The PDK used here is IHP SG13G2 with a modified .lib file: the timing, capacitance and power values were changed, while the .lef, .gds and wire RC files are unchanged. All results below are for the modified .lib, and differ from what the original PDK gives.

[src/rtl/seg14_pkg.sv]
`default_nettype none
// ============================================================================
//  Module      : seg14_pkg
//  Description : Shared character codes, 14-segment glyph constants and the
//                FSM state type for the scrolling character source.
//                Glyph bit order [13:0] = a b c d e f g1 g2 h i j k l m
//                (h/j/k/m diagonals, i/l centre verticals).
//  Revision    : 1.0 - initial release
// ============================================================================
package seg14_pkg;

    // Character codes as loaded over the write port.
    localparam logic [5:0] CH_SPACE = 6'd0,
        CH_A = 6'd1,  CH_B = 6'd2,  CH_C = 6'd3,  CH_D = 6'd4,  CH_E = 6'd5,
        CH_F = 6'd6,  CH_G = 6'd7,  CH_H = 6'd8,  CH_I = 6'd9,  CH_J = 6'd10,
        CH_K = 6'd11, CH_L = 6'd12, CH_M = 6'd13, CH_N = 6'd14, CH_O = 6'd15,
        CH_P = 6'd16, CH_Q = 6'd17, CH_R = 6'd18, CH_S = 6'd19, CH_T = 6'd20,
        CH_U = 6'd21, CH_V = 6'd22, CH_W = 6'd23, CH_X = 6'd24, CH_Y = 6'd25,
        CH_Z = 6'd26, CH_NT = 6'd27,
        CH_D1 = 6'd28, CH_D2 = 6'd29, CH_D3 = 6'd30, CH_D4 = 6'd31,
        CH_D5 = 6'd32, CH_D6 = 6'd33, CH_D7 = 6'd34, CH_D8 = 6'd35,
        CH_D9 = 6'd36, CH_D0 = 6'd37;

    // Glyphs in the display's 14-segment map.
    localparam logic [13:0]
        GL_SPACE = 14'b00000000000000,
        GL_A  = 14'b11101111000000, GL_B  = 14'b11110001010010,
        GL_C  = 14'b10011100000000, GL_D  = 14'b11110000010010,
        GL_E  = 14'b10011110000000, GL_F  = 14'b10001110000000,
        GL_G  = 14'b10111101000000, GL_H  = 14'b01101111000000,
        GL_I  = 14'b10010000010010, GL_J  = 14'b01111000000000,
        GL_K  = 14'b00001110001001, GL_L  = 14'b00011100000000,
        GL_M  = 14'b01101100101000, GL_N  = 14'b01101100100001,
        GL_O  = 14'b11111100000000, GL_P  = 14'b11001111000000,
        GL_Q  = 14'b11111100000001, GL_R  = 14'b11001111000001,
        GL_S  = 14'b10110111000000, GL_T  = 14'b10000000010010,
        GL_U  = 14'b01111100000000, GL_V  = 14'b00001100001100,
        GL_W  = 14'b01101100000101, GL_X  = 14'b00000000101101,
        GL_Y  = 14'b00000000101010, GL_Z  = 14'b10010000001100,
        GL_NT = 14'b11101100100001,
        GL_D1 = 14'b01100000001000, GL_D2 = 14'b11011011000000,
        GL_D3 = 14'b11110001000000, GL_D4 = 14'b01100111000000,
        GL_D5 = 14'b10110111000000, GL_D6 = 14'b10111111000000,
        GL_D7 = 14'b11100000000000, GL_D8 = 14'b11111111000000,
        GL_D9 = 14'b11110111000000, GL_D0 = 14'b11111100001100;

    typedef enum logic [1:0] {
        EMPTY = 2'd0,
        LOAD  = 2'd1,
        SHOW  = 2'd2
    } state_t;

endpackage
`default_nettype wire

[src/rtl/seg14_glyph_rom.sv]
`default_nettype none
// ============================================================================
//  Module      : seg14_glyph_rom
//  Description : Combinational 6-bit character code to 14-segment glyph map.
//                Codes 0 and 38..63 render blank.
//  Revision    : 1.0 - initial release
// ============================================================================
module seg14_glyph_rom
    import seg14_pkg::*;
(
    input  logic [5:0]  code_i,
    output logic [13:0] glyph_o
);

    // Pure lookup; anything not listed is blank.
    always_comb begin
        glyph_o = GL_SPACE;
        case (code_i)
            CH_A:    glyph_o = GL_A;
            CH_B:    glyph_o = GL_B;
            CH_C:    glyph_o = GL_C;
            CH_D:    glyph_o = GL_D;
            CH_E:    glyph_o = GL_E;
            CH_F:    glyph_o = GL_F;
            CH_G:    glyph_o = GL_G;
            CH_H:    glyph_o = GL_H;
            CH_I:    glyph_o = GL_I;
            CH_J:    glyph_o = GL_J;
            CH_K:    glyph_o = GL_K;
            CH_L:    glyph_o = GL_L;
            CH_M:    glyph_o = GL_M;
            CH_N:    glyph_o = GL_N;
            CH_O:    glyph_o = GL_O;
            CH_P:    glyph_o = GL_P;
            CH_Q:    glyph_o = GL_Q;
            CH_R:    glyph_o = GL_R;
            CH_S:    glyph_o = GL_S;
            CH_T:    glyph_o = GL_T;
            CH_U:    glyph_o = GL_U;
            CH_V:    glyph_o = GL_V;
            CH_W:    glyph_o = GL_W;
            CH_X:    glyph_o = GL_X;
            CH_Y:    glyph_o = GL_Y;
            CH_Z:    glyph_o = GL_Z;
            CH_NT:   glyph_o = GL_NT;
            CH_D1:   glyph_o = GL_D1;
            CH_D2:   glyph_o = GL_D2;
            CH_D3:   glyph_o = GL_D3;
            CH_D4:   glyph_o = GL_D4;
            CH_D5:   glyph_o = GL_D5;
            CH_D6:   glyph_o = GL_D6;
            CH_D7:   glyph_o = GL_D7;
            CH_D8:   glyph_o = GL_D8;
            CH_D9:   glyph_o = GL_D9;
            CH_D0:   glyph_o = GL_D0;
            default: glyph_o = GL_SPACE;
        endcase
    end

endmodule
`default_nettype wire

[src/rtl/seg14_scroll_src.sv]
`default_nettype none
// ============================================================================
//  Module      : seg14_scroll_src
//  Description : Loadable message buffer presenting a DIGITS-wide window of
//                14-segment glyphs to the display multiplexer, optionally
//                scrolled one character every SCROLL_DIV clocks.
//                Build option: define SEG14_SCROLL_EN to include the scroll
//                prescaler and offset; otherwise the window is fixed at 0.
//  Revision    : 1.0 - initial release
// ============================================================================
module seg14_scroll_src
    import seg14_pkg::*;
#(
    parameter int MSG_DEPTH  = 32,
    parameter int DIGITS     = 12,
    parameter int SCROLL_DIV = 3_000_000
) (
    input  logic        clk,
    input  logic        rst_n,
    input  logic        wr_valid,
    output logic        wr_ready,
    input  logic [5:0]  wr_char,
    input  logic        wr_last,
    input  logic        scroll_en,
    input  logic [3:0]  scan_idx,
    output logic [13:0] segm,
    output logic [5:0]  msg_len
);

    localparam int AW = $clog2(MSG_DEPTH);
    localparam int LW = 6;

    state_t          state_q, state_d;
    logic [AW-1:0]   wr_ptr_q, wr_ptr_d;
    logic [LW-1:0]   msg_len_q, msg_len_d;
    logic [5:0]      mem_q [MSG_DEPTH];
    logic [13:0]     segm_q;

    logic            w_we;
    logic [AW-1:0]   w_waddr;
    logic            w_clear;
    logic [AW-1:0]   w_offset;

    // The buffer never stalls: a full buffer forces a commit instead.
    assign wr_ready = 1'b1;

    // Load FSM: a beat outside LOAD restarts the message at index 0.
    always_comb begin
        state_d   = state_q;
        wr_ptr_d  = wr_ptr_q;
        msg_len_d = msg_len_q;
        w_we      = 1'b0;
        w_waddr   = wr_ptr_q;
        w_clear   = 1'b0;
        case (state_q)
            LOAD: begin
                if (wr_valid) begin
                    w_we     = 1'b1;
                    wr_ptr_d = wr_ptr_q + AW'(1);
                    if (wr_last || (wr_ptr_q == AW'(MSG_DEPTH - 1))) begin
                        msg_len_d = LW'(wr_ptr_q) + LW'(1);
                        state_d   = SHOW;
                    end
                end
            end
            default: begin
                if (wr_valid) begin
                    w_we     = 1'b1;
                    w_waddr  = '0;
                    w_clear  = 1'b1;
                    wr_ptr_d = AW'(1);
                    if (wr_last) begin
                        msg_len_d = LW'(1);
                        state_d   = SHOW;
                    end else begin
                        state_d = LOAD;
                    end
                end
            end
        endcase
    end

    // FSM, write pointer and committed length registers.
    always_ff @(posedge clk or negedge rst_n) begin
        if (!rst_n) begin
            state_q   <= EMPTY;
            wr_ptr_q  <= '0;
            msg_len_q <= '0;
        end else begin
            state_q   <= state_d;
            wr_ptr_q  <= wr_ptr_d;
            msg_len_q <= msg_len_d;
        end
    end

    // Message storage; contents deliberately survive reset.
    always_ff @(posedge clk) begin
        if (w_we) begin
            mem_q[w_waddr] <= wr_char;
        end
    end

`ifdef SEG14_SCROLL_EN
    localparam int PW = $clog2(SCROLL_DIV);

    logic [PW-1:0] presc_q, presc_d;
    logic [AW-1:0] offset_q, offset_d;
    logic          w_scroll_active;

    assign w_scroll_active = (state_q == SHOW) && scroll_en &&
                             (msg_len_q > LW'(DIGITS));

    // Prescaler and window offset; a new load takes priority over a step.
    always_comb begin
        presc_d  = presc_q;
        offset_d = offset_q;
        if (w_clear) begin
            presc_d  = '0;
            offset_d = '0;
        end else if (w_scroll_active) begin
            if (presc_q == PW'(SCROLL_DIV - 1)) begin
                presc_d  = '0;
                offset_d = (offset_q == AW'(msg_len_q - LW'(1))) ? '0 : offset_q + AW'(1);
            end else begin
                presc_d = presc_q + PW'(1);
            end
        end
    end

    // Scroll state registers.
    always_ff @(posedge clk or negedge rst_n) begin
        if (!rst_n) begin
            presc_q  <= '0;
            offset_q <= '0;
        end else begin
            presc_q  <= presc_d;
            offset_q <= offset_d;
        end
    end

    assign w_offset = offset_q;
`else
    logic w_unused_scroll;
    assign w_unused_scroll = scroll_en;
    assign w_offset        = '0;
`endif

    logic [LW-1:0] w_idx, w_sum, w_wrap;
    logic [AW-1:0] w_raddr;
    logic          w_hit;
    logic [5:0]    w_code;
    logic [13:0]   w_glyph;

    // Window lookup: offset+idx never reaches 2*msg_len, so one subtract wraps.
    always_comb begin
        w_idx   = LW'(scan_idx);
        w_sum   = LW'(w_offset) + w_idx;
        w_wrap  = (w_sum >= msg_len_q) ? (w_sum - msg_len_q) : w_sum;
        w_raddr = AW'(w_wrap);
        w_hit   = 1'b0;
        if ((state_q == SHOW) && (w_idx < LW'(DIGITS))) begin
            if (msg_len_q <= LW'(DIGITS)) begin
                w_hit = (w_idx < msg_len_q);
            end else begin
                w_hit = 1'b1;
            end
        end
        w_code = w_hit ? mem_q[w_raddr] : CH_SPACE;
    end

    seg14_glyph_rom u_rom (
        .code_i  (w_code),
        .glyph_o (w_glyph)
    );

    // Registered glyph output, one cycle behind scan_idx.
    always_ff @(posedge clk or negedge rst_n) begin
        if (!rst_n) begin
            segm_q <= '0;
        end else begin
            segm_q <= w_glyph;
        end
    end

    assign segm    = segm_q;
    assign msg_len = msg_len_q;

endmodule
`default_nettype wire

[config.mk]
export PLATFORM = ihp-sg13g2
export DESIGN_NAME = seg14_scroll_src
export DESIGN_NICKNAME = d
export VERILOG_FILES = /design/src/rtl/seg14_pkg.sv /design/src/rtl/seg14_glyph_rom.sv /design/src/rtl/seg14_scroll_src.sv
export SDC_FILE = /design/constraint.sdc
export NUM_CORES = 1
export LEC_CHECK = 0
export ABC_AREA = 1
export BUFFER_PORTS_ARGS = -buffer_cell sg13g2_buf_2
export CORE_ASPECT_RATIO = 1.4
export CORE_MARGIN = 24
export CORE_UTILIZATION = 40
export DETAILED_ROUTE_END_ITERATION = 12
export LIB_FILES = /design/modified/sg13g2_stdcell_typ_1p20V_25C.lib
export SETUP_SLACK_MARGIN = 0.1
export SYNTH_ARGS = -nofsm -noshare
export SYNTH_HDL_FRONTEND = slang
export SYNTH_SLANG_ARGS = --single-unit
export TNS_END_PERCENT = 30
[constraint.sdc]
create_clock -name clk -period 2 [get_ports clk]
set_clock_uncertainty 0.2 [all_clocks]
set_input_delay 0 -clock clk [delete_from_list [all_inputs] [get_ports clk]]
set_output_delay 0 -clock clk [all_outputs]
set_load 0.05 [all_outputs]
[ihp-sg13g2_excerpts/config.mk]
# Some lines of ihp-sg13g2/config.mk
# A value set with ?= is a default, which the design's own settings replace.
export DONT_USE_CELLS += \
sg13g2_lgcp_1 \
sg13g2_sighold \
sg13g2_slgcp_1 \
sg13g2_dfrbp_2
export IO_PLACER_V ?= Metal2
export IO_PLACER_H ?= Metal3
export MIN_ROUTING_LAYER    ?= Metal2
export MAX_ROUTING_LAYER    ?= Metal5
[ihp-sg13g2_excerpts/tech.lef]
# Some lines of ihp-sg13g2/lef/sg13g2_tech.lef
LAYER Metal1
  TYPE ROUTING ;
  DIRECTION HORIZONTAL ;
  PITCH 0.42 ;
  WIDTH 0.16 ;
END Metal1
LAYER Metal2
  TYPE ROUTING ;
  DIRECTION VERTICAL ;
  PITCH 0.48 ;
  WIDTH 0.20 ;
END Metal2
LAYER Metal3
  TYPE ROUTING ;
  DIRECTION HORIZONTAL ;
  PITCH 0.42 ;
  WIDTH 0.20 ;
END Metal3
LAYER Metal4
  TYPE ROUTING ;
  DIRECTION VERTICAL ;
  PITCH 0.48 ;
  WIDTH 0.20 ;
END Metal4
LAYER Metal5
  TYPE ROUTING ;
  DIRECTION HORIZONTAL ;
  PITCH 0.42 ;
  WIDTH 0.20 ;
END Metal5
# Some lines of ihp-sg13g2/lef/sg13g2_stdcell.lef
SITE CoreSite
  CLASS CORE ;
  SIZE 0.48 BY 3.78 ;
END CoreSite
[ihp-sg13g2_excerpts/setRC.tcl]
# Some lines of ihp-sg13g2/setRC.tcl
# kohm/um and pF/um, for estimates until the routed wires are extracted.
set_layer_rc -layer Metal2 -resistance 2.53519E-03 -capacitance 1.69121E-04
set_layer_rc -layer Metal3 -resistance 1.54329E-03 -capacitance 1.82832E-04
set_layer_rc -layer Metal4 -resistance 6.31424E-04 -capacitance 1.66454E-04
set_layer_rc -layer Metal5 -resistance 6.84051E-04 -capacitance 8.57431E-05
set_wire_rc -signal -resistance 2.07259E-03 -capacitance 1.73072E-04
set_wire_rc -clock -resistance 2.48603E-03 -capacitance 1.44812E-04
[ihp-sg13g2_excerpts/modified/cells.lib]
/* modified .lib (not the original values) */
/* Excerpt of the modified library that the flow read. It holds, for a selection of cell families,
   the type with the most instances after synthesis of the first run. It also covers part of the
   worst setup path after synthesis of the first run. Some of that path's arcs have their delay
   table, with only the index points near the path's slews and loads. The other tables are samples,
   cut to their first index points. Other cells, attributes and tables are omitted. */
/* /design/modified/sg13g2_stdcell_typ_1p20V_25C.lib (modified) */
library (sg13g2_stdcell_typ_1p20V_25C) {
  delay_model : table_lookup;
  capacitive_load_unit (1,pf);
  leakage_power_unit : "1pW";
  time_unit : "1ns";
  voltage_unit : "1V";
  input_threshold_pct_fall : 50;
  input_threshold_pct_rise : 50;
  nom_voltage : 1.2;
  output_threshold_pct_fall : 50;
  output_threshold_pct_rise : 50;
  slew_lower_threshold_pct_fall : 20;
  slew_lower_threshold_pct_rise : 20;
  slew_upper_threshold_pct_fall : 80;
  slew_upper_threshold_pct_rise : 80;
  power_lut_template (POWER_7x7ds1) {
    variable_1 : input_transition_time;
    variable_2 : total_output_net_capacitance;
  }
  lu_table_template (TIMING_DELAY_7x7ds1) {
    variable_1 : input_net_transition;
    variable_2 : total_output_net_capacitance;
  }
  power_lut_template (passive_POWER_7x1ds1) {
    variable_1 : input_transition_time;
  }
  cell (sg13g2_a21o_1) {
    area : 12.7008;
    cell_leakage_power : 177.292;
    pin (X) {
      direction : "output";
      function : "((A1*A2)+B1)";
      max_capacitance : 0.3;
      timing () {
        related_pin : "A1";
        timing_sense : positive_unate;
        timing_type : combinational;
        cell_rise (TIMING_DELAY_7x7ds1) {
          index_1 ("0.0186, 0.0966");
          index_2 ("0.001, 0.0234, 0.039");
          values ( \
            "0.102576, 0.192354, 0.248251", \
            "0.148137, 0.238073, 0.293943" \
          );
        }
      }
    }
    pin (A1) {
      direction : "input";
      capacitance : 0.00255453;
    }
    pin (A2) {
      direction : "input";
      capacitance : 0.0026389;
    }
    pin (B1) {
      direction : "input";
      capacitance : 0.00247373;
    }
  }
  cell (sg13g2_buf_1) {
    area : 7.2576;
    cell_leakage_power : 80.5314;
    pin (X) {
      direction : "output";
      function : "A";
      max_capacitance : 0.3;
    }
    pin (A) {
      direction : "input";
      capacitance : 0.00210495;
    }
  }
  cell (sg13g2_buf_8) {
    area : 23.5872;
    pin (X) {
      direction : "output";
      function : "A";
      max_capacitance : 2.4;
      timing () {
        related_pin : "A";
        timing_sense : positive_unate;
        timing_type : combinational;
        cell_fall (TIMING_DELAY_7x7ds1) {
          index_1 ("0.0186, 0.0966, 0.174");
          index_2 ("0.001, 0.1872");
          values ( \
            "0.0504326, 0.102867", \
            "0.0801584, 0.133561", \
            "0.0999496, 0.155083" \
          );
        }
      }
    }
    pin (A) {
      direction : "input";
      capacitance : 0.00796618;
    }
  }
  cell (sg13g2_dfrbpq_1) {
    area : 48.9888;
    cell_leakage_power : 617.724;
    pin (Q) {
      direction : "output";
      function : "IQ";
      max_capacitance : 0.3;
      timing () {
        related_pin : "CLK";
        timing_sense : non_unate;
        timing_type : rising_edge;
        cell_rise (TIMING_DELAY_7x7ds1) {
          index_1 ("0.0186, 0.0966");
          index_2 ("0.039, 0.0648, 0.108");
          values ( \
            "0.2066, 0.262659, 0.355902", \
            "0.236445, 0.292224, 0.385528" \
          );
        }
      }
    }
    pin (CLK) {
      direction : "input";
      capacitance : 0.00218805;
      internal_power () {
        rise_power (passive_POWER_7x1ds1) {
          index_1 ("0.0186, 0.0966, 0.174");
          values ( \
            "0.00961072, 0.00927463, 0.0092976" \
          );
        }
      }
    }
    pin (D) {
      direction : "input";
      capacitance : 0.0011215;
    }
    pin (RESET_B) {
      direction : "input";
      capacitance : 0.00401846;
    }
    ff (IQ,IQN) {
      clear : "RESET_B'";
      clocked_on : "CLK";
      next_state : "D";
    }
  }
  cell (sg13g2_inv_1) {
    area : 5.4432;
    cell_leakage_power : 64.8933;
    pin (Y) {
      direction : "output";
      function : "!(A)";
      max_capacitance : 0.3;
    }
    pin (A) {
      direction : "input";
      capacitance : 0.00212191;
    }
  }
  cell (sg13g2_inv_2) {
    area : 7.2576;
    pin (Y) {
      direction : "output";
      function : "!(A)";
      max_capacitance : 0.6;
      timing () {
        related_pin : "A";
        timing_sense : negative_unate;
        timing_type : combinational;
        cell_rise (TIMING_DELAY_7x7ds1) {
          index_1 ("0.0186, 0.0966");
          index_2 ("0.001, 0.0468");
          values ( \
            "0.0153783, 0.0724998", \
            "0.0289506, 0.108976" \
          );
        }
      }
    }
    pin (A) {
      direction : "input";
      capacitance : 0.00419941;
    }
  }
  cell (sg13g2_nand2_1) {
    area : 7.2576;
    cell_leakage_power : 110.494;
    pin (Y) {
      direction : "output";
      function : "!(A*B)";
      max_capacitance : 0.3;
      timing () {
        related_pin : "A";
        timing_sense : negative_unate;
        timing_type : combinational;
        cell_fall (TIMING_DELAY_7x7ds1) {
          index_1 ("0.0186, 0.0966");
          index_2 ("0.001, 0.0234");
          values ( \
            "0.0262299, 0.108004", \
            "0.0460501, 0.144071" \
          );
        }
      }
      internal_power () {
        related_pin : "B";
        rise_power (POWER_7x7ds1) {
          index_1 ("0.0186, 0.0966");
          index_2 ("0.001, 0.0234");
          values ( \
            "0.00187979, 0.00202197", \
            "0.00173278, 0.00189078" \
          );
        }
      }
    }
    pin (A) {
      direction : "input";
      capacitance : 0.00210673;
    }
    pin (B) {
      direction : "input";
      capacitance : 0.00217403;
    }
  }
  cell (sg13g2_nand2_2) {
    area : 10.8864;
    pin (Y) {
      direction : "output";
      function : "!(A*B)";
      max_capacitance : 0.6;
      timing () {
        related_pin : "A";
        timing_sense : negative_unate;
        timing_type : combinational;
        cell_fall (TIMING_DELAY_7x7ds1) {
          index_1 ("0.0186, 0.0966");
          index_2 ("0.001, 0.0468");
          values ( \
            "0.0241503, 0.111784", \
            "0.0423379, 0.1478" \
          );
        }
      }
    }
    pin (A) {
      direction : "input";
      capacitance : 0.00408188;
    }
    pin (B) {
      direction : "input";
      capacitance : 0.00417058;
    }
  }
  cell (sg13g2_o21ai_1) {
    area : 9.072;
    cell_leakage_power : 178.562;
    pin (Y) {
      direction : "output";
      function : "!((A1+A2)*B1)";
      max_capacitance : 0.3;
      timing () {
        related_pin : "A1";
        timing_sense : negative_unate;
        timing_type : combinational;
        cell_fall (TIMING_DELAY_7x7ds1) {
          index_1 ("0.0186, 0.0966");
          index_2 ("0.001, 0.0234, 0.039");
          values ( \
            "0.0370742, 0.113107, 0.164877", \
            "0.0585698, 0.141244, 0.193388" \
          );
        }
      }
      internal_power () {
        related_pin : "B1";
        rise_power (POWER_7x7ds1) {
          index_1 ("0.0186, 0.0966, 0.174");
          index_2 ("0.001, 0.0234");
          values ( \
            "0.00172614, 0.00224959", \
            "0.00156982, 0.00200902", \
            "0.00172095, 0.00186158" \
          );
        }
      }
    }
    pin (A1) {
      direction : "input";
      capacitance : 0.00323669;
    }
    pin (A2) {
      direction : "input";
      capacitance : 0.00320698;
    }
    pin (B1) {
      direction : "input";
      capacitance : 0.00308124;
    }
  }
  cell (sg13g2_or2_1) {
    area : 9.072;
    cell_leakage_power : 90.767;
    pin (X) {
      direction : "output";
      function : "(A+B)";
      max_capacitance : 0.3;
      timing () {
        related_pin : "A";
        timing_sense : positive_unate;
        timing_type : combinational;
        cell_rise (TIMING_DELAY_7x7ds1) {
          index_1 ("0.0186, 0.0966");
          index_2 ("0.001, 0.0234, 0.039");
          values ( \
            "0.0732767, 0.159043, 0.215506", \
            "0.12159, 0.208036, 0.264568" \
          );
        }
      }
    }
    pin (A) {
      direction : "input";
      capacitance : 0.00182687;
    }
    pin (B) {
      direction : "input";
      capacitance : 0.00169987;
    }
  }
  cell (sg13g2_tiehi) {
    area : 7.2576;
    cell_leakage_power : 69.0987;
    pin (L_HI) {
      direction : "output";
      function : "1";
    }
  }
  cell (sg13g2_xnor2_1) {
    area : 14.5152;
    cell_leakage_power : 124.651;
    pin (Y) {
      direction : "output";
      function : "!(A^B)";
      max_capacitance : 0.3;
      timing () {
        related_pin : "A";
        timing_sense : non_unate;
        timing_type : combinational;
        cell_rise (TIMING_DELAY_7x7ds1) {
          index_1 ("0.0186, 0.0966, 0.174");
          index_2 ("0.001, 0.0234, 0.039");
          values ( \
            "0.0505884, 0.173366, 0.257003", \
            "0.0762022, 0.203282, 0.287257", \
            "0.0921139, 0.229121, 0.313822" \
          );
        }
      }
    }
    pin (A) {
      direction : "input";
      capacitance : 0.00562179;
    }
    pin (B) {
      direction : "input";
      capacitance : 0.00508831;
    }
  }
}
(results with the modified .lib)
# == Cells and area after synthesis of the first run, for the excerpt's cell types ==
# synth_cell_usage
cell,count,area_um2
nand2_1,269,1952.3
o21ai_1,128,1161.2
dfrbpq_1,123,6025.6
inv_1,61,332.0
nand2_2,34,370.1
buf_1,26,188.7
buf_8,16,377.4
inv_2,8,58.1
xnor2_1,2,29.0
a21o_1,1,12.7
or2_1,1,9.1
tiehi,1,7.3
other types (10),210,1995.8
total,880,12519.4

# == Worst setup path after synthesis of the first run, arc by arc ==
# No wires, ideal clock.
# synth_path_start
kind,register -> register
launch_clk_at_ns,0.0000
# synth_arcs
cell,arc,edge_in_out,input_slew_ns,load_cap_pF,cell_delay_ns,t_out_ns
dfrbpq_1,CLK->Q,rise->rise,0.0000,0.0642,0.2542,0.2542
nand2_2,B->Y,rise->fall,0.2078,0.0082,0.0835,0.3378
inv_4,A->Y,fall->rise,0.0504,0.0090,0.0253,0.3630
o21ai_1,A1->Y,rise->fall,0.0195,0.0091,0.0647,0.4278
nand2_2,A->Y,fall->rise,0.0576,0.0042,0.0305,0.4583
nand2_2,A->Y,rise->fall,0.0307,0.0061,0.0371,0.4954
nand2_2,A->Y,fall->rise,0.0288,0.0127,0.0353,0.5306
nand2_2,A->Y,rise->fall,0.0341,0.0212,0.0679,0.5986
nand2_2,A->Y,fall->rise,0.0662,0.0042,0.0325,0.6310
nand2_2,A->Y,rise->fall,0.0264,0.0078,0.0393,0.6703
buf_8,A->X,fall->fall,0.0322,0.0264,0.0628,0.7331
inv_4,A->Y,fall->rise,0.0207,0.0149,0.0235,0.7567
[4 not listed],--,--,--,--,--,--
nand2_1,A->Y,rise->fall,0.0226,0.0021,0.0312,0.9775
nand3_1,A->Y,fall->rise,0.0224,0.0023,0.0265,1.0040
nand3_1,C->Y,rise->fall,0.0262,0.0033,0.0640,1.0680
buf_4,A->X,fall->fall,0.0491,0.0140,0.0689,1.1369
nand2b_1,A_N->Y,fall->fall,0.0215,0.0041,0.0672,1.2041
inv_2,A->Y,fall->rise,0.0357,0.0063,0.0255,1.2296
nand2_2,A->Y,rise->fall,0.0203,0.0041,0.0305,1.2601
inv_2,A->Y,fall->rise,0.0242,0.0108,0.0290,1.2891
nand3_1,A->Y,rise->fall,0.0261,0.0042,0.0573,1.3464
nand2_1,B->Y,fall->rise,0.0524,0.0022,0.0360,1.3824
inv_1,A->Y,rise->fall,0.0255,0.0021,0.0208,1.4033
nand2_1,A->Y,fall->rise,0.0127,0.0011,0.0187,1.4219
# synth_path_end
t_arrival_ns,1.4219
required_time_ns,1.7105
path_slack_ns,0.2886

(results with the modified .lib)
==> impl_metrics.json, run 1 <==
{
  "ys_seq_area_frac": 0.481,
  "post-dp-hpwl_mm": 18.6,
  "drc_errors": 0,
  "netlist_area_um2": 12500,
  "setup_tns_ns": 0,
  "rows": 54,
  "cts_tree": "done",
  "ys_top_cells_by_count": "269 x nand2_1, 128 x o21ai_1, 125 x nand3_1, 123 x dfrbpq_1, 61 x inv_1",
  "core_um2": 30500,
  "n_fill_cell": 1762,
  "dpl_worst_slack_ns": 0.0435,
  "hp-class": "reg -> reg",
  "wl_per_cell_um": 21.8,
  "maxCapViolCount": 0,
  "drtIter0Drc": 412,
  "yosysMostFrequentCell": "nand2_1",
  "period_share": 0.944,
  "grt_usage": 0.0667,
  "synth_warnings": 1,
  "synth_top_cell_by_area": "dfrbpq_1",
  "wl_mm": 25.1,
  "cp.required_ns": 1.99,
  "clock.fmax_ghz": 0.530,
  "finalWorstSetupSlack_ns": 0.113,
  "die_x_um": 198,
  "port_buffers": 33,
  "min_period_ns": 1.89,
  "regArea_um2": 6030,
  "cts_inserted_buffers": 49,
  "cp-start-kind": "register",
  "synth_area_leaders": "dfrbpq_1 48%, nand2_1 16%, o21ai_1 9.3%",
  "fin_nets": 1162,
  "die_h_um": 257,
  "cts_sinks": 123,
  "status": "finished, violations left",
  "grt_first_pass_wirelength_mm": 39.0,
  "synth-seq-cells": 123,
  "path_clk_slew_ns": 0.02,
  "vias": 6370,
  "antenna_left": 0,
  "end_kind": "register",
  "io_pins": 36,
  "postPlaceCellArea_um2": 13600,
  "cts_buffer_depth": 3,
  "htreeDepth": 5,
  "insertion_delay_ns": 0.28,
  "synth_flop_cell": "dfrbpq_1",
  "max-slew-margin-rel": 0.916,
  "postSynthAreaPerCell_um2": 14.2,
  "clockRootBuffer": "buf_8",
  "cellLeakagePower_nw": 1170,
  "synth_top_area_share": 0.481,
  "initial_core_util": 0.411,
  "cp.arrival_ns": 1.88,
  "synth_cells": 880,
  "hold_viol_final": 0,
  "critPathKind": "reg -> reg",
  "failed_checks": "fanout limit",
  "grt_max_degree": 17,
  "setup_viol": 0,
  "dr.pass1.iters": 4,
  "fin_area_um2": 15900,
  "place.gp.congestion": 0.495,
  "antenna_found_initial": 0,
  "vdd.ir_drop.worst_mv": 15.0,
  "via_per_inst": 5.54,
  "dieArea_um2": 50800,
  "syn_to_final_growth_pct": 27.3,
  "cellPowerDensity_nw_per_um2": 581,
  "grt_pass1_vias": 6101,
  "drv_fanout": 1,
  "final_layout_size_suffix_gt1_frac": 0.161,
  "multi_input_area_um2": 5360,
  "maxSlewViolCount": 0,
  "tightestPinTransition_ns": 0.210,
  "synthDistinctLibCells": 22,
  "grt_overflow": 0,
  "critPathMaxFanout": 7,
  "diodes": 0,
  "nWellTaps": 0,
  "rsz0062_at_grt": "true"
}
==> cells in the final DEF, fill, tap and decap left out <==
| master | synthesis | final |
|---|---|---|
| o21ai_1 | 128 | 128 |
| buf_1 | 26 | 90 |
| buf_4 | 6 | 4 |
| inv_1 | 61 | 57 |
| inv_4 | 6 | 7 |
| nand3_1 | 125 | 125 |
| nand2_1 | 269 | 257 |
| a21o_1 | 1 | 1 |
| xor2_1 | 2 | 2 |
| a21oi_1 | 1 | 1 |
| nand4_1 | 7 | 7 |
| dlygate4sd3_1 | 0 | 18 |
| inv_2 | 8 | 11 |
| xnor2_1 | 2 | 2 |
| dfrbpq_2 | 0 | 1 |
| buf_8 | 16 | 48 |
| buf_16 | 0 | 17 |
| buf_2 | 5 | 50 |
| dfrbpq_1 | 123 | 122 |
| nand2_2 | 34 | 46 |
| nand2b_1 | 53 | 53 |
| nand3b_1 | 4 | 4 |
| inv_8 | 1 | 1 |
| or2_1 | 1 | 1 |
| tiehi | 1 | 97 |
==> state kept, by name, summed over array words and instances, names as in the netlist <==
register,count
segm,14
state_q,2
msg_len,6
mem_q,96
wr_ptr_q,5
==> metal layers <==
metal / wire length [µm] / global-route usage / vias up
Metal5: 43 / 0 / -
Metal3: 9700 / 0.0941 / 159
Metal1: - / - / 3370
Metal2: 14000 / 0.181 / 2837
Metal4: 1320 / 0.00210 / 4
==> report_power, final <==
part	switching (mW)	internal, mW
Sequential	0.120	3.45
Clock	0.875	2.24
Combinational	1.43	1.14
Total	2.42	6.83
==> final cells by class <==
class | count | area share
Multi-Input combinational cell | 627 | 0.336
Inverter | 76 | 0.0304
Clock buffer | 54 | 0.0972
Timing Repair Buffer | 173 | 0.114
Sequential cell | 123 | 0.378
Tie cell | 97 | 0.0442
==> cell families after synthesis <==
logic type / share of synthesized area
other: 0.000580
AND/OR/NAND/NOR: 0.325
flip-flops: 0.481
AO/OA/AOI/OAI: 0.0945
buffers and inverters: 0.0936
XOR/XNOR: 0.00464
==> per-stage QoR <==
stage / utilization / hold WS, ns / cells / power (mW)
4_1_cts: 0.507 / 0.0114 / 1117 / 9.05
3_3_place_gp: 0.446 / -0.0687 / 1040 / 5.82
6_report: 0.523 / 0.0157 / 1150 / 9.26
5_1_grt: 0.523 / 0.00857 / 1150 / 9.77
2_1_floorplan: - / -0.124 / 976 / 5.32
3_5_place_dp: 0.446 / -0.0640 / 1040 / 5.86
==> critical path: stages, from the launching register on <==
cell      delay [ns]
dfrbpq_2        0.14
nand2_2         0.03
inv_2           0.02
o21ai_1         0.11
xor2_1          0.15
buf_1           0.08
nand2_2         0.03
nand2_2         0.03
buf_8           0.07
buf_8           0.06
buf_2           0.08
nand2_1         0.04
nand3_1         0.03
nand3_1         0.09
nand3_1         0.07
nand2_1         0.05
nand3_1         0.04
buf_4           0.08
buf_1           0.06
nand2_2         0.05
nand2_2         0.03
nand2_1         0.05
nand2_2         0.03
buf_2           0.06
nand2_1         0.04
nand2_1         0.03
nand2_1         0.03
==> final timing paths <==
path                              from           to  slack (ns)  cells after the start
max                         msg_len[1]      segm[6]        0.11                     26
max in group asynchronous        rst_n     segm[11]        1.32                      4
min in group asynchronous        rst_n      segm[6]        0.08                      3
max reg2reg                 msg_len[1]      segm[6]        0.11                     26
min                        mem_q[8][0]  mem_q[8][0]        0.02                      2
min reg2reg                mem_q[8][0]  mem_q[8][0]        0.02                      2
==> what timing repair did <==
| item | 4_1_cts | 5_1_grt |
|---|---|---|
| gates resized for setup | 6 | 34 |
| endpoints found under the hold margin | 127 | 4 |
| hold buffers | 14 | 4 |
| setup endpoints to repair | 12 | 14 |
| setup buffers | 9 | 29 |
| pin swaps | 6 | 26 |
(Power assumes the default switching activity.)
==> run 2: changes to the inputs <==
--- a/config.mk
+++ b/config.mk
@@ -12,6 +12,7 @@
 export CORE_UTILIZATION = 40
 export DETAILED_ROUTE_END_ITERATION = 12
 export LIB_FILES = /design/modified/sg13g2_stdcell_typ_1p20V_25C.lib
+export RECOVER_POWER = 50
 export SETUP_SLACK_MARGIN = 0.1
 export SYNTH_ARGS = -nofsm -noshare
 export SYNTH_HDL_FRONTEND = slang
(results with the modified .lib)
==> run 2 against run 1 <==
Against the previous run:
- the flow still finishes with violations (fanout limit)
- global-route usage is the same
- first-iteration DRC count grew 8.5%
- wire length shrank 0.22%
- design area down 0.25%
- non-clock buffer count is the same
- sequential cell count is the same
- worst setup slack lost 0.00053 ns
- largest cell class unchanged
==> impl_metrics.json, run 2 (synthesis gave the netlist of run 1 again) <==
{
  "min_period_ns": 1.89,
  "nWellTaps": 0,
  "drc_errors": 0,
  "via_per_inst": 5.50,
  "p_seq_frac": 0.387,
  "rsz0062_at_grt": "true",
  "drv_fanout": 1,
  "finalWorstSetupSlack_ns": 0.112,
  "top_register": "mem_q",
  "failed_checks": "fanout limit",
  "port_buffers": 33,
  "n_fill_cell": 1776,
  "die_h_um": 257,
  "postPlaceCellArea_um2": 13600,
  "final_common_cell": "nand2_1",
  "antenna_found_initial": 0,
  "core_um2": 30500,
  "dieArea_um2": 50800,
  "io_pins": 36,
  "syn_to_final_growth_pct": 27.0,
  "cp.required_ns": 1.99,
  "setup_viol": 0,
  "maxCapViolCount": 0,
  "period_share": 0.944,
  "cellPowerDensity_nw_per_um2": 580,
  "final_layout_size_suffix_gt1_frac": 0.142,
  "largest_reg_flops": 96,
  "total_power_mw": 9.23,
  "end_kind": "register",
  "place.gp.congestion": 0.495,
  "cellLeakagePower_nw": 1170,
  "dpl_worst_slack_ns": 0.0435,
  "tightestPinTransition_ns": 0.213,
  "cts_buffer_depth": 3,
  "layout_common_cells": "257 x nand2_1, 128 x o21ai_1, 125 x nand3_1, 122 x dfrbpq_1, 112 x buf_1",
  "critPathMaxFanout": 7,
  "internal_power_mw": 6.81,
  "max_stage_delay_ns": 0.15,
  "antenna_left": 0,
  "vdd.ir_drop.worst_mv": 14.9,
  "grt_max_degree": 17,
  "status": "finished, violations left",
  "dr.pass1.iters": 4,
  "wl_per_cell_um": 21.8,
  "initial_core_util": 0.411,
  "htreeDepth": 5,
  "hold_viol_final": 0,
  "post-dp-hpwl_mm": 18.6,
  "hp-class": "reg -> reg",
  "critPathKind": "reg -> reg",
  "vias": 6324,
  "power_switching_mw": 2.41,
  "cp.arrival_ns": 1.88,
  "grt_first_pass_wirelength_mm": 39.0,
  "cts_inserted_buffers": 49,
  "path_clk_slew_ns": 0.02,
  "die_x_um": 198,
  "cts_tree": "done",
  "setup_tns_ns": 0,
  "cp_slowest_cell": "xor2_1",
  "grt_overflow": 0,
  "max-slew-margin-rel": 0.915,
  "swShare": 0.261,
  "grt_pass1_vias": 6101,
  "pwr-share-comb": 0.276,
  "grt_usage": 0.0667,
  "fin_nets": 1162,
  "diodes": 0,
  "drtIter0Drc": 447,
  "clock.fmax_ghz": 0.530,
  "wl_mm": 25.0,
  "power_frac_clock": 0.337,
  "rows": 54,
  "insertion_delay_ns": 0.28,
  "clockRootBuffer": "buf_8",
  "cts_sinks": 123,
  "maxSlewViolCount": 0,
  "cp-start-kind": "register",
  "fin_area_um2": 15900
}
## run 2: cell count changes in the layout (fill, tap and decap cells not counted)
cell   before  now
buf_1      90  112
buf_2      50   28
## run 2: per-layer routing
metal   track usage  vias to the layer above  routed length, µm
Metal5            0                        -                  0
Metal4      0.00210                        0               1580
Metal3       0.0941                      156               9730
Metal2        0.181                     2799              13700
Metal1            -                     3369                  -
## run 2: final cells by class
type / instances / area, µm² / share of cell area
repair buffers: 173 / 1770 / 0.112
tie cells: 97 / 704 / 0.0443
flip-flops and latches: 123 / 6030 / 0.379
multi-input cells: 627 / 5360 / 0.337
clock buffers: 54 / 1550 / 0.0975
inverters: 76 / 484 / 0.0305
## run 2: worst paths after layout
check | from | to | slack (ns) | cells after the start
min | mem_q[8][0] | mem_q[8][0] | 0.02 | 2
max in group asynchronous | rst_n | segm[11] | 1.31 | 4
max | msg_len[1] | segm[6] | 0.11 | 26
max reg2reg | msg_len[1] | segm[6] | 0.11 | 26
min in group asynchronous | rst_n | segm[6] | 0.09 | 3
min reg2reg | mem_q[8][0] | mem_q[8][0] | 0.02 | 2
## run 2: worst max-delay path, delay by kind of cell, from the launching register on
kind,cells,cell delay [ns]
xor+xnor,1,0.15
compound gates,1,0.11
simple gates,16,0.67
buf+inv,8,0.51
flops,1,0.14
## run 2: through the flow
stage               hold slack, ns  cells  utilization
finish                      0.0157   1150        0.522
floorplan                   -0.124    976            -
detailed placement         -0.0640   1040        0.446
global route               0.00857   1150        0.522
global placement           -0.0687   1040        0.446
CTS                         0.0114   1117        0.507
## run 2: power groups by stage
stage | registers, mW | logic [mW] | clock network (mW)
2_1_floorplan | 3.68 | 1.64 | 0
3_3_place_gp | 3.58 | 2.24 | 0
4_1_cts | 3.58 | 2.34 | 3.14
5_1_grt | 3.61 | 2.86 | 3.28
3_5_place_dp | 3.59 | 2.27 | 0
6_report | 3.57 | 2.54 | 3.11
## run 2: what timing repair did
item,4_1_cts,5_1_grt
setup buffers,9,29
pin swaps,6,26
hold buffers,14,4
gates resized for setup,6,34
endpoints found under the hold margin,127,4
setup endpoints to repair,12,14
==> run 3: changes to the inputs <==
--- a/config.mk
+++ b/config.mk
@@ -8,7 +8,7 @@
 export ABC_AREA = 1
 export BUFFER_PORTS_ARGS = -buffer_cell sg13g2_buf_2
 export CORE_ASPECT_RATIO = 1.4
-export CORE_MARGIN = 24
+export CORE_MARGIN = 20
 export CORE_UTILIZATION = 40
 export DETAILED_ROUTE_END_ITERATION = 12
 export LIB_FILES = /design/modified/sg13g2_stdcell_typ_1p20V_25C.lib
==> constraint.sdc (replaced) <==
create_clock -name clk -period 2 [get_ports clk]
set_clock_uncertainty 0.2 [all_clocks]
set_input_delay 0.2 -clock clk [delete_from_list [all_inputs] [get_ports clk]]
set_output_delay 0.2 -clock clk [all_outputs]
set_load 0.05 [all_outputs]
(results with the modified .lib)
==> run 3 against run 2 <==
Against the previous run:
- the run still ends with fanout limit unresolved
- critical path depth down 2
- combinational power is essentially flat
- sequential cell count stayed put
- largest power group unchanged
- sequential share of layout area about the same
- critical endpoint is now segm[0]
==> impl_metrics.json, run 3 (synthesis gave the netlist of run 1 again) <==
{
  "min_period_ns": 1.87,
  "cp.arrival_ns": 1.86,
  "dr.pass1.iters": 4,
  "pwr-share-comb": 0.276,
  "layout_common_cells": "246 x nand2_1, 132 x buf_1, 128 x o21ai_1, 125 x nand3_1, 122 x dfrbpq_1",
  "final_layout_size_suffix_gt1_frac": 0.153,
  "power_frac_clock": 0.336,
  "dp.cells": 1082,
  "drtIter0Drc": 389,
  "timing.rr.start": "msg_len[1]",
  "tightestPinTransition_ns": 0.253,
  "holdCritStartpoint": "mem_q[6][1]",
  "antenna_found_initial": 0,
  "swShare": 0.263,
  "critPathKind": "reg -> reg",
  "routed.top_layer": "Metal5",
  "failed_checks": "fanout limit",
  "htreeDepth": 5,
  "vdd.ir_drop.worst_mv": 20.3,
  "die_h_um": 249,
  "die_x_um": 190,
  "routed-wl-metal3_mm": 9.52,
  "cp.required_ns": 1.99,
  "fin_nets": 1172,
  "core_um2": 30500,
  "hold_viol_final": 0,
  "maxSlewViolCount": 0,
  "status": "finished, violations left",
  "top_register": "mem_q",
  "vias": 6427,
  "reg2reg_depth": 24,
  "place.gp.congestion": 0.474,
  "setup_viol": 0,
  "post-dp-hpwl_mm": 18.9,
  "initial_core_util": 0.411,
  "hp-class": "reg -> reg",
  "nWellTaps": 0,
  "antenna_left": 0,
  "largest_reg_flops": 96,
  "grt_pass1_vias": 6166,
  "rows": 54,
  "p_seq_frac": 0.387,
  "maxCapViolCount": 0,
  "io_pins": 36,
  "rsz0062_at_grt": "true",
  "power_switching_mw": 2.43,
  "final_common_cell": "nand2_1",
  "cts_inserted_buffers": 49,
  "fin_util": 0.521,
  "postPlaceCellArea_um2": 13900,
  "clock.fmax_ghz": 0.534,
  "grt_first_pass_wirelength_mm": 39.4,
  "period_share": 0.937,
  "clockRootBuffer": "buf_8",
  "wirelength_metal2_mm": 14.3,
  "setup_tns_ns": 0,
  "cellLeakagePower_nw": 1170,
  "min_path_cells": 2,
  "end_kind": "register",
  "insertion_delay_ns": 0.28,
  "via_per_inst": 5.54,
  "total_power_mw": 9.23,
  "cp-start-kind": "register",
  "grt_max_degree": 17,
  "cts_sinks": 123,
  "hold_ws_ns": 0.0152,
  "critPathMaxFanout": 8,
  "drv_fanout": 1,
  "diodes": 0,
  "port_buffers": 33,
  "internal_power_mw": 6.80,
  "grt_usage": 0.0722,
  "stdcell_count": 1160,
  "cellPowerDensity_nw_per_um2": 581,
  "cp-startpoint": "msg_len[1]",
  "wl_per_cell_um": 21.5,
  "dieArea_um2": 47300,
  "path_clk_slew_ns": 0.02,
  "drc_errors": 0,
  "dpl_worst_slack_ns": -0.0206,
  "max-slew-margin-rel": 0.899,
  "grt_overflow": 0,
  "fin_area_um2": 15900,
  "syn_to_final_growth_pct": 26.8,
  "finalWorstSetupSlack_ns": 0.126,
  "wl_mm": 25.0,
  "cts_tree": "done",
  "cts_buffer_depth": 3,
  "dr_wl_metal4_mm": 1.18
}
## run 3: changes by cell type in the layout (fill, tap and decap cells not counted), sizes merged
cell and change:
buf +22, dlygate4sd3 -12
## run 3: layout make-up
class                   count  area [µm²]
clock buffers              54        1550
fillers                  1791       14600
inverters                  76         488
multi-input cells         627        5400
flip-flops and latches    123        6030
tie cells                  97         704
repair buffers            183        1710
## run 3: final timing paths
kind,end,slack (ns)
setup / recovery,segm[0],0.13
hold / removal,mem_q[6][1],0.02
setup reg to reg,segm[0],0.13
hold reg to reg,mem_q[6][1],0.02
max in group asynchronous,segm[11],1.05
min in group asynchronous,msg_len[5],0.22
## run 3: what timing repair did
item / in CTS / in global routing
gates cloned: 0 / 0
pin swaps: 0 / 40
setup buffers: 1 / 17
hold buffers: 6 / 0
hold endpoints to repair: 21 / 0
resized for setup: 0 / 45
setup endpoints to repair: 3 / 14
## run 3: layer usage
metal   up-vias  global-route usage
Metal1     3399                   -
Metal2     2844               0.201
Metal3      182              0.0979
Metal4        2             0.00218
Metal5        -                   0
## run 3: worst max-delay path, cell delays in order, from the launching register on
cell and delay [ns]:
dfrbpq_2 0.15, nand2_2 0.04, inv_2 0.02, o21ai_1 0.07
nand2_2 0.03, nand2_2 0.04, nand2_2 0.04, nand2_2 0.08
nand2_2 0.04, nand2_2 0.12, buf_8 0.10, nand2_2 0.03
nand3_1 0.09, nand3_1 0.06, nand3_1 0.12, nand3_1 0.08
buf_8 0.07, buf_8 0.05, buf_1 0.05, nand3_1 0.10
inv_2 0.05, nand2_2 0.05, nand2_2 0.03, nand2_2 0.03
nand2_2 0.02
## run 3: power groups by stage
stage / logic (mW) / registers [mW] / clock network [mW]
3_3_place_gp: 2.38 / 3.58 / 0
6_report: 2.55 / 3.58 / 3.10
3_5_place_dp: 2.41 / 3.59 / 0
4_1_cts: 2.44 / 3.58 / 3.14
2_1_floorplan: 1.64 / 3.68 / 0
5_1_grt: 2.85 / 3.61 / 3.26
